## src/rtl/cheri_cap_xfer_pkg.sv

```systemverilog
// Shared constants and types for the capability transfer engine and its checker.
package cheri_cap_xfer_pkg;

  localparam int NUM_BEATS   = 12;
  localparam int PERM_LC_BIT = 2;
  localparam int PERM_SC_BIT = 3;

  // Word offsets of each capability field in memory, lo word first.
  localparam int BEAT_BASE  = 0;
  localparam int BEAT_LEN   = 2;
  localparam int BEAT_CUR   = 4;
  localparam int BEAT_PERMS = 6;
  localparam int BEAT_ATTR  = 8;
  localparam int BEAT_TAG   = 10;

  typedef logic [2:0] fault_code_t;
  localparam fault_code_t FC_NONE     = 3'd0;
  localparam fault_code_t FC_UNTAGGED = 3'd1;
  localparam fault_code_t FC_PERM     = 3'd2;
  localparam fault_code_t FC_BOUNDS   = 3'd3;
  localparam fault_code_t FC_ALIGN    = 3'd4;

  typedef enum logic [1:0] {ST_IDLE, ST_CHECK, ST_XFER, ST_DONE} state_t;

  typedef logic [3:0] cnt_t;
  localparam cnt_t BEATS_C = cnt_t'(NUM_BEATS);

endpackage

```

## src/rtl/cheri_cap_check.sv

```systemverilog
// Combinational effective-address and fault evaluation for a capability access.
module cheri_cap_check
  import cheri_cap_xfer_pkg::*;
#(
  parameter int ADDR_W = 48,
  parameter int DATA_W = 24,
  parameter int OFF_W  = 10
) (
  input  logic              store,
  input  logic [ADDR_W-1:0] base,
  input  logic [ADDR_W-1:0] len,
  input  logic [ADDR_W-1:0] cur,
  input  logic [DATA_W-1:0] perms,
  input  logic              tag,
  input  logic [OFF_W-1:0]  off,
  output logic [ADDR_W-1:0] ea,
  output logic              fault,
  output fault_code_t       fault_code
);

  localparam logic [ADDR_W:0] SPAN = (ADDR_W+1)'(NUM_BEATS);

  logic [ADDR_W:0] ea_ext;
  logic [ADDR_W:0] lo_ext;
  logic [ADDR_W:0] hi_ext;
  logic            perm_ok;
  logic            perms_unused;

  assign ea      = cur + {{(ADDR_W-OFF_W){off[OFF_W-1]}}, off};
  // One extra bit so neither ea+12 nor base+len can wrap.
  assign ea_ext  = {1'b0, ea};
  assign lo_ext  = {1'b0, base};
  assign hi_ext  = {1'b0, base} + {1'b0, len};
  assign perm_ok = store ? perms[PERM_SC_BIT] : perms[PERM_LC_BIT];
  assign perms_unused = ^perms;

  always_comb begin
    fault_code = FC_NONE;
    if (!tag) begin
      fault_code = FC_UNTAGGED;
    end else if (!perm_ok) begin
      fault_code = FC_PERM;
    end else if (ea[0]) begin
      fault_code = FC_ALIGN;
    end else if ((ea_ext < lo_ext) || (ea_ext + SPAN > hi_ext)) begin
      fault_code = FC_BOUNDS;
    end
  end

  assign fault = (fault_code != FC_NONE);

endmodule

```

## src/rtl/cheri_cap_xfer.sv

```systemverilog
// Multi-beat capability load/store engine: checks the authorising capability,
// then moves the 12-word capability image over the data-memory port.
module cheri_cap_xfer
  import cheri_cap_xfer_pkg::*;
#(
  parameter int DATA_W  = 24,
  parameter int ADDR_W  = 48,
  parameter int OFF_W   = 10,
  parameter int MAX_OUT = 4
) (
  input  logic              iw_clk,
  input  logic              iw_rst,
  input  logic              iw_req_valid,
  output logic              ow_req_ready,
  input  logic              iw_req_store,
  input  logic [ADDR_W-1:0] iw_auth_base,
  input  logic [ADDR_W-1:0] iw_auth_len,
  input  logic [ADDR_W-1:0] iw_auth_cur,
  input  logic [DATA_W-1:0] iw_auth_perms,
  input  logic              iw_auth_tag,
  input  logic [OFF_W-1:0]  iw_off,
  input  logic [ADDR_W-1:0] iw_st_base,
  input  logic [ADDR_W-1:0] iw_st_len,
  input  logic [ADDR_W-1:0] iw_st_cur,
  input  logic [DATA_W-1:0] iw_st_perms,
  input  logic [DATA_W-1:0] iw_st_attr,
  input  logic              iw_st_tag,
  output logic              ow_mem_valid,
  input  logic              iw_mem_ready,
  output logic              ow_mem_we,
  output logic [ADDR_W-1:0] ow_mem_addr,
  output logic [DATA_W-1:0] ow_mem_wdata,
  input  logic              iw_mem_rvalid,
  input  logic [DATA_W-1:0] iw_mem_rdata,
  output logic              ow_done,
  output logic              ow_fault,
  output logic [2:0]        ow_fault_code,
  output logic [ADDR_W-1:0] ow_cap_base,
  output logic [ADDR_W-1:0] ow_cap_len,
  output logic [ADDR_W-1:0] ow_cap_cur,
  output logic [DATA_W-1:0] ow_cap_perms,
  output logic [DATA_W-1:0] ow_cap_attr,
  output logic              ow_cap_tag
);

  localparam cnt_t MAX_OUT_C = cnt_t'(MAX_OUT);

  state_t                             state_reg;
  logic                               store_reg;
  logic [ADDR_W-1:0]                  auth_base_reg, auth_len_reg, auth_cur_reg, ea_reg;
  logic [DATA_W-1:0]                  auth_perms_reg;
  logic                               auth_tag_reg;
  logic [OFF_W-1:0]                   off_reg;
  logic [ADDR_W-1:0]                  st_base_reg, st_len_reg, st_cur_reg;
  logic [DATA_W-1:0]                  st_perms_reg, st_attr_reg;
  logic                               st_tag_reg;
  cnt_t                               issue_cnt_reg, recv_cnt_reg, out_cnt_reg;
  cnt_t                               issue_next, recv_next, out_next;
  logic                               mem_valid_reg, mem_we_reg;
  logic [ADDR_W-1:0]                  mem_addr_reg;
  logic [DATA_W-1:0]                  mem_wdata_reg;
  logic                               done_reg, fault_reg;
  fault_code_t                        fault_code_reg;
  logic [ADDR_W-1:0]                  cap_base_reg, cap_len_reg, cap_cur_reg;
  logic [DATA_W-1:0]                  cap_perms_reg, cap_attr_reg;
  logic                               cap_tag_reg;
  logic [DATA_W-1:0]                  shadow [NUM_BEATS];
  logic [NUM_BEATS-1:0][DATA_W-1:0]   st_words;
  logic                               fire, rx, chk_fault, shadow_unused;
  logic [ADDR_W-1:0]                  chk_ea;
  fault_code_t                        chk_code;

  cheri_cap_check #(.ADDR_W(ADDR_W), .DATA_W(DATA_W), .OFF_W(OFF_W)) u_check (
    .store      (store_reg),
    .base       (auth_base_reg),
    .len        (auth_len_reg),
    .cur        (auth_cur_reg),
    .perms      (auth_perms_reg),
    .tag        (auth_tag_reg),
    .off        (off_reg),
    .ea         (chk_ea),
    .fault      (chk_fault),
    .fault_code (chk_code)
  );

  // Memory image of the capability being stored; upper halves of narrow fields are zero.
  genvar gi;
  for (gi = 0; gi < 2; gi++) begin : g_addr_words
    assign st_words[BEAT_BASE+gi] = st_base_reg[gi*DATA_W +: DATA_W];
    assign st_words[BEAT_LEN+gi]  = st_len_reg[gi*DATA_W +: DATA_W];
    assign st_words[BEAT_CUR+gi]  = st_cur_reg[gi*DATA_W +: DATA_W];
  end
  assign st_words[BEAT_PERMS]   = st_perms_reg;
  assign st_words[BEAT_PERMS+1] = '0;
  assign st_words[BEAT_ATTR]    = st_attr_reg;
  assign st_words[BEAT_ATTR+1]  = '0;
  assign st_words[BEAT_TAG]     = DATA_W'(st_tag_reg);
  assign st_words[BEAT_TAG+1]   = '0;

  assign fire       = mem_valid_reg && iw_mem_ready;
  assign rx         = (state_reg == ST_XFER) && !store_reg && iw_mem_rvalid && (recv_cnt_reg < BEATS_C);
  assign issue_next = issue_cnt_reg + cnt_t'(fire);
  assign recv_next  = recv_cnt_reg + cnt_t'(rx);
  assign out_next   = out_cnt_reg + cnt_t'(fire) - cnt_t'(rx);

  always_ff @(posedge iw_clk) begin
    if (rx) shadow[recv_cnt_reg] <= iw_mem_rdata;
  end

  always_ff @(posedge iw_clk) begin
    if (iw_rst) begin
      state_reg      <= ST_IDLE;
      store_reg      <= 1'b0;
      auth_base_reg  <= '0;
      auth_len_reg   <= '0;
      auth_cur_reg   <= '0;
      auth_perms_reg <= '0;
      auth_tag_reg   <= 1'b0;
      off_reg        <= '0;
      st_base_reg    <= '0;
      st_len_reg     <= '0;
      st_cur_reg     <= '0;
      st_perms_reg   <= '0;
      st_attr_reg    <= '0;
      st_tag_reg     <= 1'b0;
      ea_reg         <= '0;
      issue_cnt_reg  <= '0;
      recv_cnt_reg   <= '0;
      out_cnt_reg    <= '0;
      mem_valid_reg  <= 1'b0;
      mem_we_reg     <= 1'b0;
      mem_addr_reg   <= '0;
      mem_wdata_reg  <= '0;
      done_reg       <= 1'b0;
      fault_reg      <= 1'b0;
      fault_code_reg <= FC_NONE;
      cap_base_reg   <= '0;
      cap_len_reg    <= '0;
      cap_cur_reg    <= '0;
      cap_perms_reg  <= '0;
      cap_attr_reg   <= '0;
      cap_tag_reg    <= 1'b0;
    end else begin
      done_reg <= 1'b0;
      case (state_reg)
        ST_IDLE: begin
          if (iw_req_valid) begin
            store_reg      <= iw_req_store;
            auth_base_reg  <= iw_auth_base;
            auth_len_reg   <= iw_auth_len;
            auth_cur_reg   <= iw_auth_cur;
            auth_perms_reg <= iw_auth_perms;
            auth_tag_reg   <= iw_auth_tag;
            off_reg        <= iw_off;
            st_base_reg    <= iw_st_base;
            st_len_reg     <= iw_st_len;
            st_cur_reg     <= iw_st_cur;
            st_perms_reg   <= iw_st_perms;
            st_attr_reg    <= iw_st_attr;
            st_tag_reg     <= iw_st_tag;
            fault_reg      <= 1'b0;
            fault_code_reg <= FC_NONE;
            state_reg      <= ST_CHECK;
          end
        end
        ST_CHECK: begin
          issue_cnt_reg  <= '0;
          recv_cnt_reg   <= '0;
          out_cnt_reg    <= '0;
          fault_reg      <= chk_fault;
          fault_code_reg <= chk_code;
          if (chk_fault) begin
            done_reg  <= 1'b1;
            state_reg <= ST_DONE;
          end else begin
            ea_reg        <= chk_ea;
            mem_addr_reg  <= chk_ea;
            mem_wdata_reg <= st_words[0];
            mem_we_reg    <= store_reg;
            mem_valid_reg <= 1'b1;
            state_reg     <= ST_XFER;
          end
        end
        ST_XFER: begin
          issue_cnt_reg <= issue_next;
          recv_cnt_reg  <= recv_next;
          out_cnt_reg   <= out_next;
          if (fire && (issue_next < BEATS_C)) begin
            mem_addr_reg  <= ea_reg + ADDR_W'(issue_next);
            mem_wdata_reg <= st_words[issue_next];
          end
          if (store_reg) begin
            mem_valid_reg <= (issue_next < BEATS_C);
            if (issue_next == BEATS_C) begin
              mem_we_reg <= 1'b0;
              done_reg   <= 1'b1;
              state_reg  <= ST_DONE;
            end
          end else begin
            // Reads stay pipelined up to MAX_OUT accepted-but-unreturned beats.
            mem_valid_reg <= (issue_next < BEATS_C) && (out_next < MAX_OUT_C);
            if (recv_next == BEATS_C) begin
              // The last beat is the tag hi word, so all used fields are already captured.
              cap_base_reg  <= {shadow[BEAT_BASE+1], shadow[BEAT_BASE]};
              cap_len_reg   <= {shadow[BEAT_LEN+1], shadow[BEAT_LEN]};
              cap_cur_reg   <= {shadow[BEAT_CUR+1], shadow[BEAT_CUR]};
              cap_perms_reg <= shadow[BEAT_PERMS];
              cap_attr_reg  <= shadow[BEAT_ATTR];
              cap_tag_reg   <= shadow[BEAT_TAG][0];
              done_reg      <= 1'b1;
              state_reg     <= ST_DONE;
            end
          end
        end
        default: begin
          state_reg <= ST_IDLE;
        end
      endcase
    end
  end

  assign shadow_unused = ^{shadow[BEAT_PERMS+1], shadow[BEAT_ATTR+1], shadow[BEAT_TAG+1],
                           shadow[BEAT_TAG][DATA_W-1:1]};

  assign ow_req_ready  = (state_reg == ST_IDLE);
  assign ow_mem_valid  = mem_valid_reg;
  assign ow_mem_we     = mem_we_reg;
  assign ow_mem_addr   = mem_addr_reg;
  assign ow_mem_wdata  = mem_wdata_reg;
  assign ow_done       = done_reg;
  assign ow_fault      = fault_reg;
  assign ow_fault_code = fault_code_reg;
  assign ow_cap_base   = cap_base_reg;
  assign ow_cap_len    = cap_len_reg;
  assign ow_cap_cur    = cap_cur_reg;
  assign ow_cap_perms  = cap_perms_reg;
  assign ow_cap_attr   = cap_attr_reg;
  assign ow_cap_tag    = cap_tag_reg;

endmodule
```

## config.mk

```make
export PLATFORM = asap7
export DESIGN_NAME = cheri_cap_xfer
export DESIGN_NICKNAME = d
export VERILOG_FILES = /design/src/rtl/cheri_cap_xfer_pkg.sv /design/src/rtl/cheri_cap_check.sv /design/src/rtl/cheri_cap_xfer.sv
export SDC_FILE = /design/constraint.sdc
export NUM_CORES = 2
export LEC_CHECK = 0
export BUFFER_PORTS_ARGS = -buffer_cell BUFx2_ASAP7_75t_R
export CAP_MARGIN = 20
export CORE_MARGIN = 1
export CORE_UTILIZATION = 48
export CORNER = BC
export CTS_BUF_LIST = BUFx16f_ASAP7_75t_R
export CTS_CLUSTER_SIZE = 30
export DETAILED_ROUTE_END_ITERATION = 8
export HOLD_SLACK_MARGIN = 10.0
export PLACE_DENSITY = 0.67
export SYNTH_ARGS = -nofsm -noshare
export SYNTH_HDL_FRONTEND = slang
export SYNTH_SLANG_ARGS = --single-unit
```

## constraint.sdc

```tcl
# times in ps, capacitances in fF
create_clock -name iw_clk -period 2240 [get_ports iw_clk]
set_input_delay 336 -clock iw_clk [delete_from_list [all_inputs] [get_ports iw_clk]]
set_output_delay 336 -clock iw_clk [all_outputs]
set_load 5 [all_outputs]
```

# Yosys cells after proc, flatten, opt, wreduce, memory -nomap -nowiden
# Memories as Yosys holds them, arrays and structs flattened. A register that Yosys moved wholly into a read port is not among the register bits.
# Index checks and enable logic that the tools add are counted.
# classes
add_sub_neg	8
n_lt_le_gt_ge	6
n_eq_ne	11
n_mux	40
bitwise_logic	2
reduce_logical	20
# op_table
cell	n
binary-select mux 24 bit (select 4 bit)	1
2-to-1 mux 48 bit	2
case mux 48 bit (2 select lines)	1
2-to-1 mux 24 bit	3
adder 48 x 4 -> 49 bit (second input constant)	1
adder 48 x 48 -> 49 bit	1
> comparator 49 bit	1
adder 48 x 4 -> 48 bit	1
adder 48 bit	1
less-than comparator 48 bit	1
case mux 24 bit (2 select lines)	1
case mux 4 bit (2 select lines)	3
2-to-1 mux 1 bit	14
adder 4 x 1 -> 4 bit	3
2-to-1 mux 3 bit	4
2-to-1 mux 2 bit	5
AND reduction 3 bit	3
== test 4 bit (second input constant)	2
less-than comparator 4 bit (second input constant)	2
case mux 1 bit (2 select lines)	4
AND reduction 2 bit	4
logical AND 1 bit	6
inequality test 2 bit (second input constant)	3
inequality test 3 x 2 -> 1 bit (second input constant)	2
15 further kinds	18
# totals
ff_bits	494
ram_bits	288
output_inout_bits	273
word_cells	113
n_memories	1
# mem_list
name	depth	width	rd	rd_clocked_by_memory_dff	wr	line_no	rtl
shadow	12	24	9	9	1	cheri_cap_xfer.sv:67	logic [DATA_W-1:0] shadow [NUM_BEATS];

# Depth between registers and ports, before layout
# logic_depth
word_depth	11
mapped_depth	28
depth_no_buf	27

# Cells and area by module
# From an unflattened synthesis, not the netlist that was laid out.
# hier_totals
cells_unflattened	5893
hier_area_um2	746.846
# modules_own_cells
module	instances	cells_per_inst	area_each_um2	seq_area_each_um2
cheri_cap_xfer	1	4096	549.753	262.440
cheri_cap_check	1	1797	197.092	0.000

# Worst setup path before layout
# Ideal clock, no wire load.
# synth_timing
path_kind	in2reg
startpoint	in iw_mem_ready
endpoint	reg mem_addr_reg[47], in the netlist ow_mem_addr[47]
setup_ps	10.1
t_arrival_ps	1074.3
setup_slack_ps	1155.6
path_stages	27
path_buffers	1
path_cell_list	NAND2x1 > OR2x2 > XNOR2x2 > INVx1 > BUFx2 > FAx1 > FAx1 > FAx1 > INVx1 > OR5x1 > OR4x1 > OR2x2 > OR3x1 > OR2x2 > OR3x1 > OR3x1 > OR3x1 > OR3x1 > OR5x1 > OR3x1 > OR4x1 > OR4x1 > OR5x1 > OR3x1 > OA211x2 > AO21x1 > OA211x2
# synth_between
elab_chain_cells	6
word_cells_on_any_way	9
# synth_lines
element	line_no	rtl
start, declared	cheri_cap_xfer.sv:29	input logic iw_mem_ready,
logical AND 1 bit (*)	cheri_cap_xfer.sv:100	assign fire = mem_valid_reg && iw_mem_ready;
parallel branches: the longest is 5 deep, another holds adder 48 x 4 -> 48 bit	n/a	
end signal, assigned	cheri_cap_xfer.sv:177	mem_addr_reg <= chk_ea;
end signal, assigned	cheri_cap_xfer.sv:189	mem_addr_reg <= ea_reg + ADDR_W'(issue_next);
end, declared	cheri_cap_xfer.sv:60	logic [ADDR_W-1:0] mem_addr_reg;
# Every way passes the cells marked *. The select of a mux whose other input is x is not followed.
# A chain may end at the register's enable or synchronous reset.

# Worst setup path in the final report
# Same ends and word-level chain as after synthesis.

==> metrics.md <==
| Metric | Value |
|---|---|
| Fill cells | `7610` |
| Fmax | `823 MHz` |
| Die area | `between 0.0015 and 0.002 mm2` |
| Leakage | `approximately 510 nW` |
| Sequential power share | `39.9%` |
| Place WS | `950 ps` |
| Initial drt markers | `1610` |
| CP endpoint kind | `flip-flop` |
| Worst-Skew Late Latency | `around 80 ps` |
| Starting Density | `48.2%` |
| Critical path class | `in -> reg` |
| Post-CTS sizing | `0` |
| Mean post-synth cell area | `around 0.13 um2` |
| Final setup vio count | `0` |
| Sw Share | `33.2%` |
| WHS Path Cells | `1` |
| PwrDens | `roughly 2400 mW/mm2` |
| Port buffer count | `652` |
| CTS H-tree lvls | `2` |
| Mapped Cells | `5436` |
| Register bit count reported by yosys | `878` |
| Unique cell type count in the Yosys netlist | `49` |
| Antenna viol nets, final | `0` |
| Die height | `40.4 um` |
| Peak VDD IR | `1.16 mV` |
| Die Width | `~40 um` |
| Number of hold violations in the final report | `0` |
| Final nets | `6134` |
| Max Cap Viol | `0` |
| Reg2Reg Depth | `27` |
| Finished Layout Cells | `6119` |
| RePlAce Congestion | `0.605` |
| DP HPWL | `13300 um` |
| Vias in the first global route | `about 44000` |
| Area occupied by multi-input gates | `404 um2` |
| Core ar. | `roughly 0.0015 mm2` |
| Reg2reg setup slack | `approximately 1300 ps` |
| Setup TNS | `0 ps` |
| Largest net degree at the start of global routing | `167` |
| Worst R2R Start | `ow_mem_valid$_SDFFE_PP0P_` |
| Max FFs per register | `193` |
| Ys async rst share | `0%` |
| Ys Warns | `1` |
| Critical path required time | `~2300 ps` |
| Via density | `8.47` |
| Setup ws final | `1025 ps` |
| Area Growth Syn to Fin | `6.97%` |
| Commonest non-fill, non-tap cells in the layout | `DFFHQNx1, NAND2x1, OA211x2` |
| FP Rows | `about 140` |
| Switching pwr | `0.615 mW` |
| Startpoint types | `input pin` |
| Wire length per cell | `2.94 um` |
| Net Count, Synth | `between 5000 and 6000` |
| Ant. Diodes | `0` |
| Top_reg_cell synth | `DFFHQNx1` |
| Hold WC Path Type | `reg -> reg` |
| Slew Viols, Final | `174` |
| Failing checks | `slew limit` |
| GRT overflow | `0` |
| Reg clk slew, reported paths | `14 ps` |
| CP max FO | `53` |
| RSZ-0062 raised after global routing | `false` |
| Share of the synthesized area in the top cell type | `36.1%` |
| CTS sink cnt | `878` |
| First-pass GRT wire length | `around 26000 um` |
| Top post-synthesis cells by area | `DFFHQNx1, OA211x2, NAND2x1, BUFx2, AO21x1` |
| Worst hold slack | `40.3 ps` |
| Tcrit/Tclk final | `54.2%` |
| Min Tclk post-route | `roughly 1200 ps` |
| Register area | `256 um2` |
| Internal power | `1.24 mW` |
| Commonest non-fill, non-tap cell in the layout | `DFFHQNx1` |
| Status | `finished with violations` |
| CTS tree | `built` |
| Largest Register | `shadow` |
| Clk pwr share | `23.9%` |
| Total global-route track usage | `12.6%` |
| Hold path start | `ow_mem_addr[45]$_SDFFE_PP0P_` |
| Logic pwr share | `a little over a third` |
| DR vias | `between 50000 and 60000` |
| Share of layout cells above drive strength 1 | `42.6%` |
| Post-Route WL | `18000 um` |
| Clock Tree Buf Depth | `3` |
| First-pass detailed-route iteration total | `4` |
| CTS Buf Count | `46` |
| Clk root buf | `BUFx16f` |
| Max-slew headroom | `-30.5%` |
| Area leader, netlist | `DFFHQNx1` |
| Drt drc | `0` |
| Post-CTS setup buffer count | `0` |
| Placed cell count | `6033` |
| Quantity of hold-fixing buffers added after cts | `0` |
| Worst clock skew | `12.8 ps` |
| R2R Path End | `ow_mem_addr[47]$_SDFFE_PP0P_` |
| Worst Path Arrival | `1277 ps` |
| Hold Path End | `ow_mem_addr[45]$_SDFFE_PP0P_` |
| Sequential area share after synthesis | `between 30% and 40%` |
| Worst-margin pin slew | `roughly 420 ps` |
| Mapped Area | `709 um2` |
| I/O pins | `675` |
==> stage by stage <==
stage / power, mW / utilization [%] / area [um2]
floorplan: 1.33 / - / 709
global placement: 1.41 / 50.1 / 738
detailed placement: 1.42 / 50.1 / 738
CTS: 1.85 / 51.5 / 758
global route: 1.90 / 51.5 / 759
finish: 1.85 / 51.5 / 759
==> power groups by stage <==
stage          registers (mW)  clock network (mW)  logic [mW]
2_1_floorplan           0.730                   0       0.604
3_3_place_gp            0.760                   0       0.653
3_5_place_dp            0.760                   0       0.657
4_1_cts                 0.741               0.447       0.659
5_1_grt                 0.743               0.463       0.692
6_report                0.740               0.443       0.670
==> synthesized netlist by cell type (17+ instances only) <==
cell	n
OR5x1	38
AO21x1	354
BUFx2	428
AOI211x1	50
NOR2x1	215
AO32x1	17
OA21x2	217
XNOR2x2	157
DFFHQNx1	878
AND5x1	18
OA22x2	19
OR2x2	102
NAND3x1	25
AND2x2	229
OR3x1	133
OAI21x1	84
AOI21x1	46
INVx1	373
OR4x1	50
AND3x1	82
AND4x1	59
AO221x1	66
OA211x2	703
NAND2x1	754
AO22x1	24
MAJx2	78
XOR2x2	132
==> worst max-delay path by stage <==
stage          slack, ps    startpoint                      endpoint
6_report            1025  iw_mem_ready  ow_mem_addr[47]$_SDFFE_PP0P_
5_1_grt             1002  iw_mem_ready  ow_mem_addr[47]$_SDFFE_PP0P_
4_1_cts             1034  iw_mem_ready  ow_mem_addr[47]$_SDFFE_PP0P_
3_5_place_dp         950  iw_mem_ready  ow_mem_addr[47]$_SDFFE_PP0P_
3_3_place_gp         950  iw_mem_ready  ow_mem_addr[47]$_SDFFE_PP0P_
2_1_floorplan       1156  iw_mem_ready  ow_mem_addr[47]$_SDFFE_PP0P_
==> layout make-up <==
class                      instances  area share [%]
multi-input combinational       3743            53.3
clock buffer                      49            2.07
inverter                         373            2.16
tap                              356            1.37
timing repair buffer             684            6.72
sequential                       878            33.8
clock inverter                    36           0.623
==> per-layer routing <==
layer  global-route usage, %  wire length, um
M7                         0                0
M6                         0                0
M5                      1.97              471
M4                      3.91             2200
M3                      22.9             7800
M2                      33.3             7520
==> worst max-delay path, cell delays in order <==
cell and delay [ps]:
BUFx2 12, NAND2x1 28, OR2x2 24, XNOR2x2 67, INVx1 103, FAx1 52, FAx1 29, FAx1 29
INVx1 22, OR5x1 44, OR4x1 35, OR2x2 24, OR3x1 27, OR2x2 21, OR3x1 29, OR3x1 31
OR3x1 26, OR3x1 34, OR5x1 45, OR3x1 29, OR4x1 34, OR4x1 42, OR5x1 44, OR3x1 22
OA211x2 27, AO21x1 15, OA211x2 26
==> logic make-up after synthesis <==
family	count (synthesis)	synth area share, %
flops	878	36.1
buf+inv	815	6.91
xor+xnor	291	6.59
compound gates	1644	26.6
simple gates	1724	22.2
fa+ha+maj	84	1.62
No activity file was read; power rests on OpenSTA's default activity.
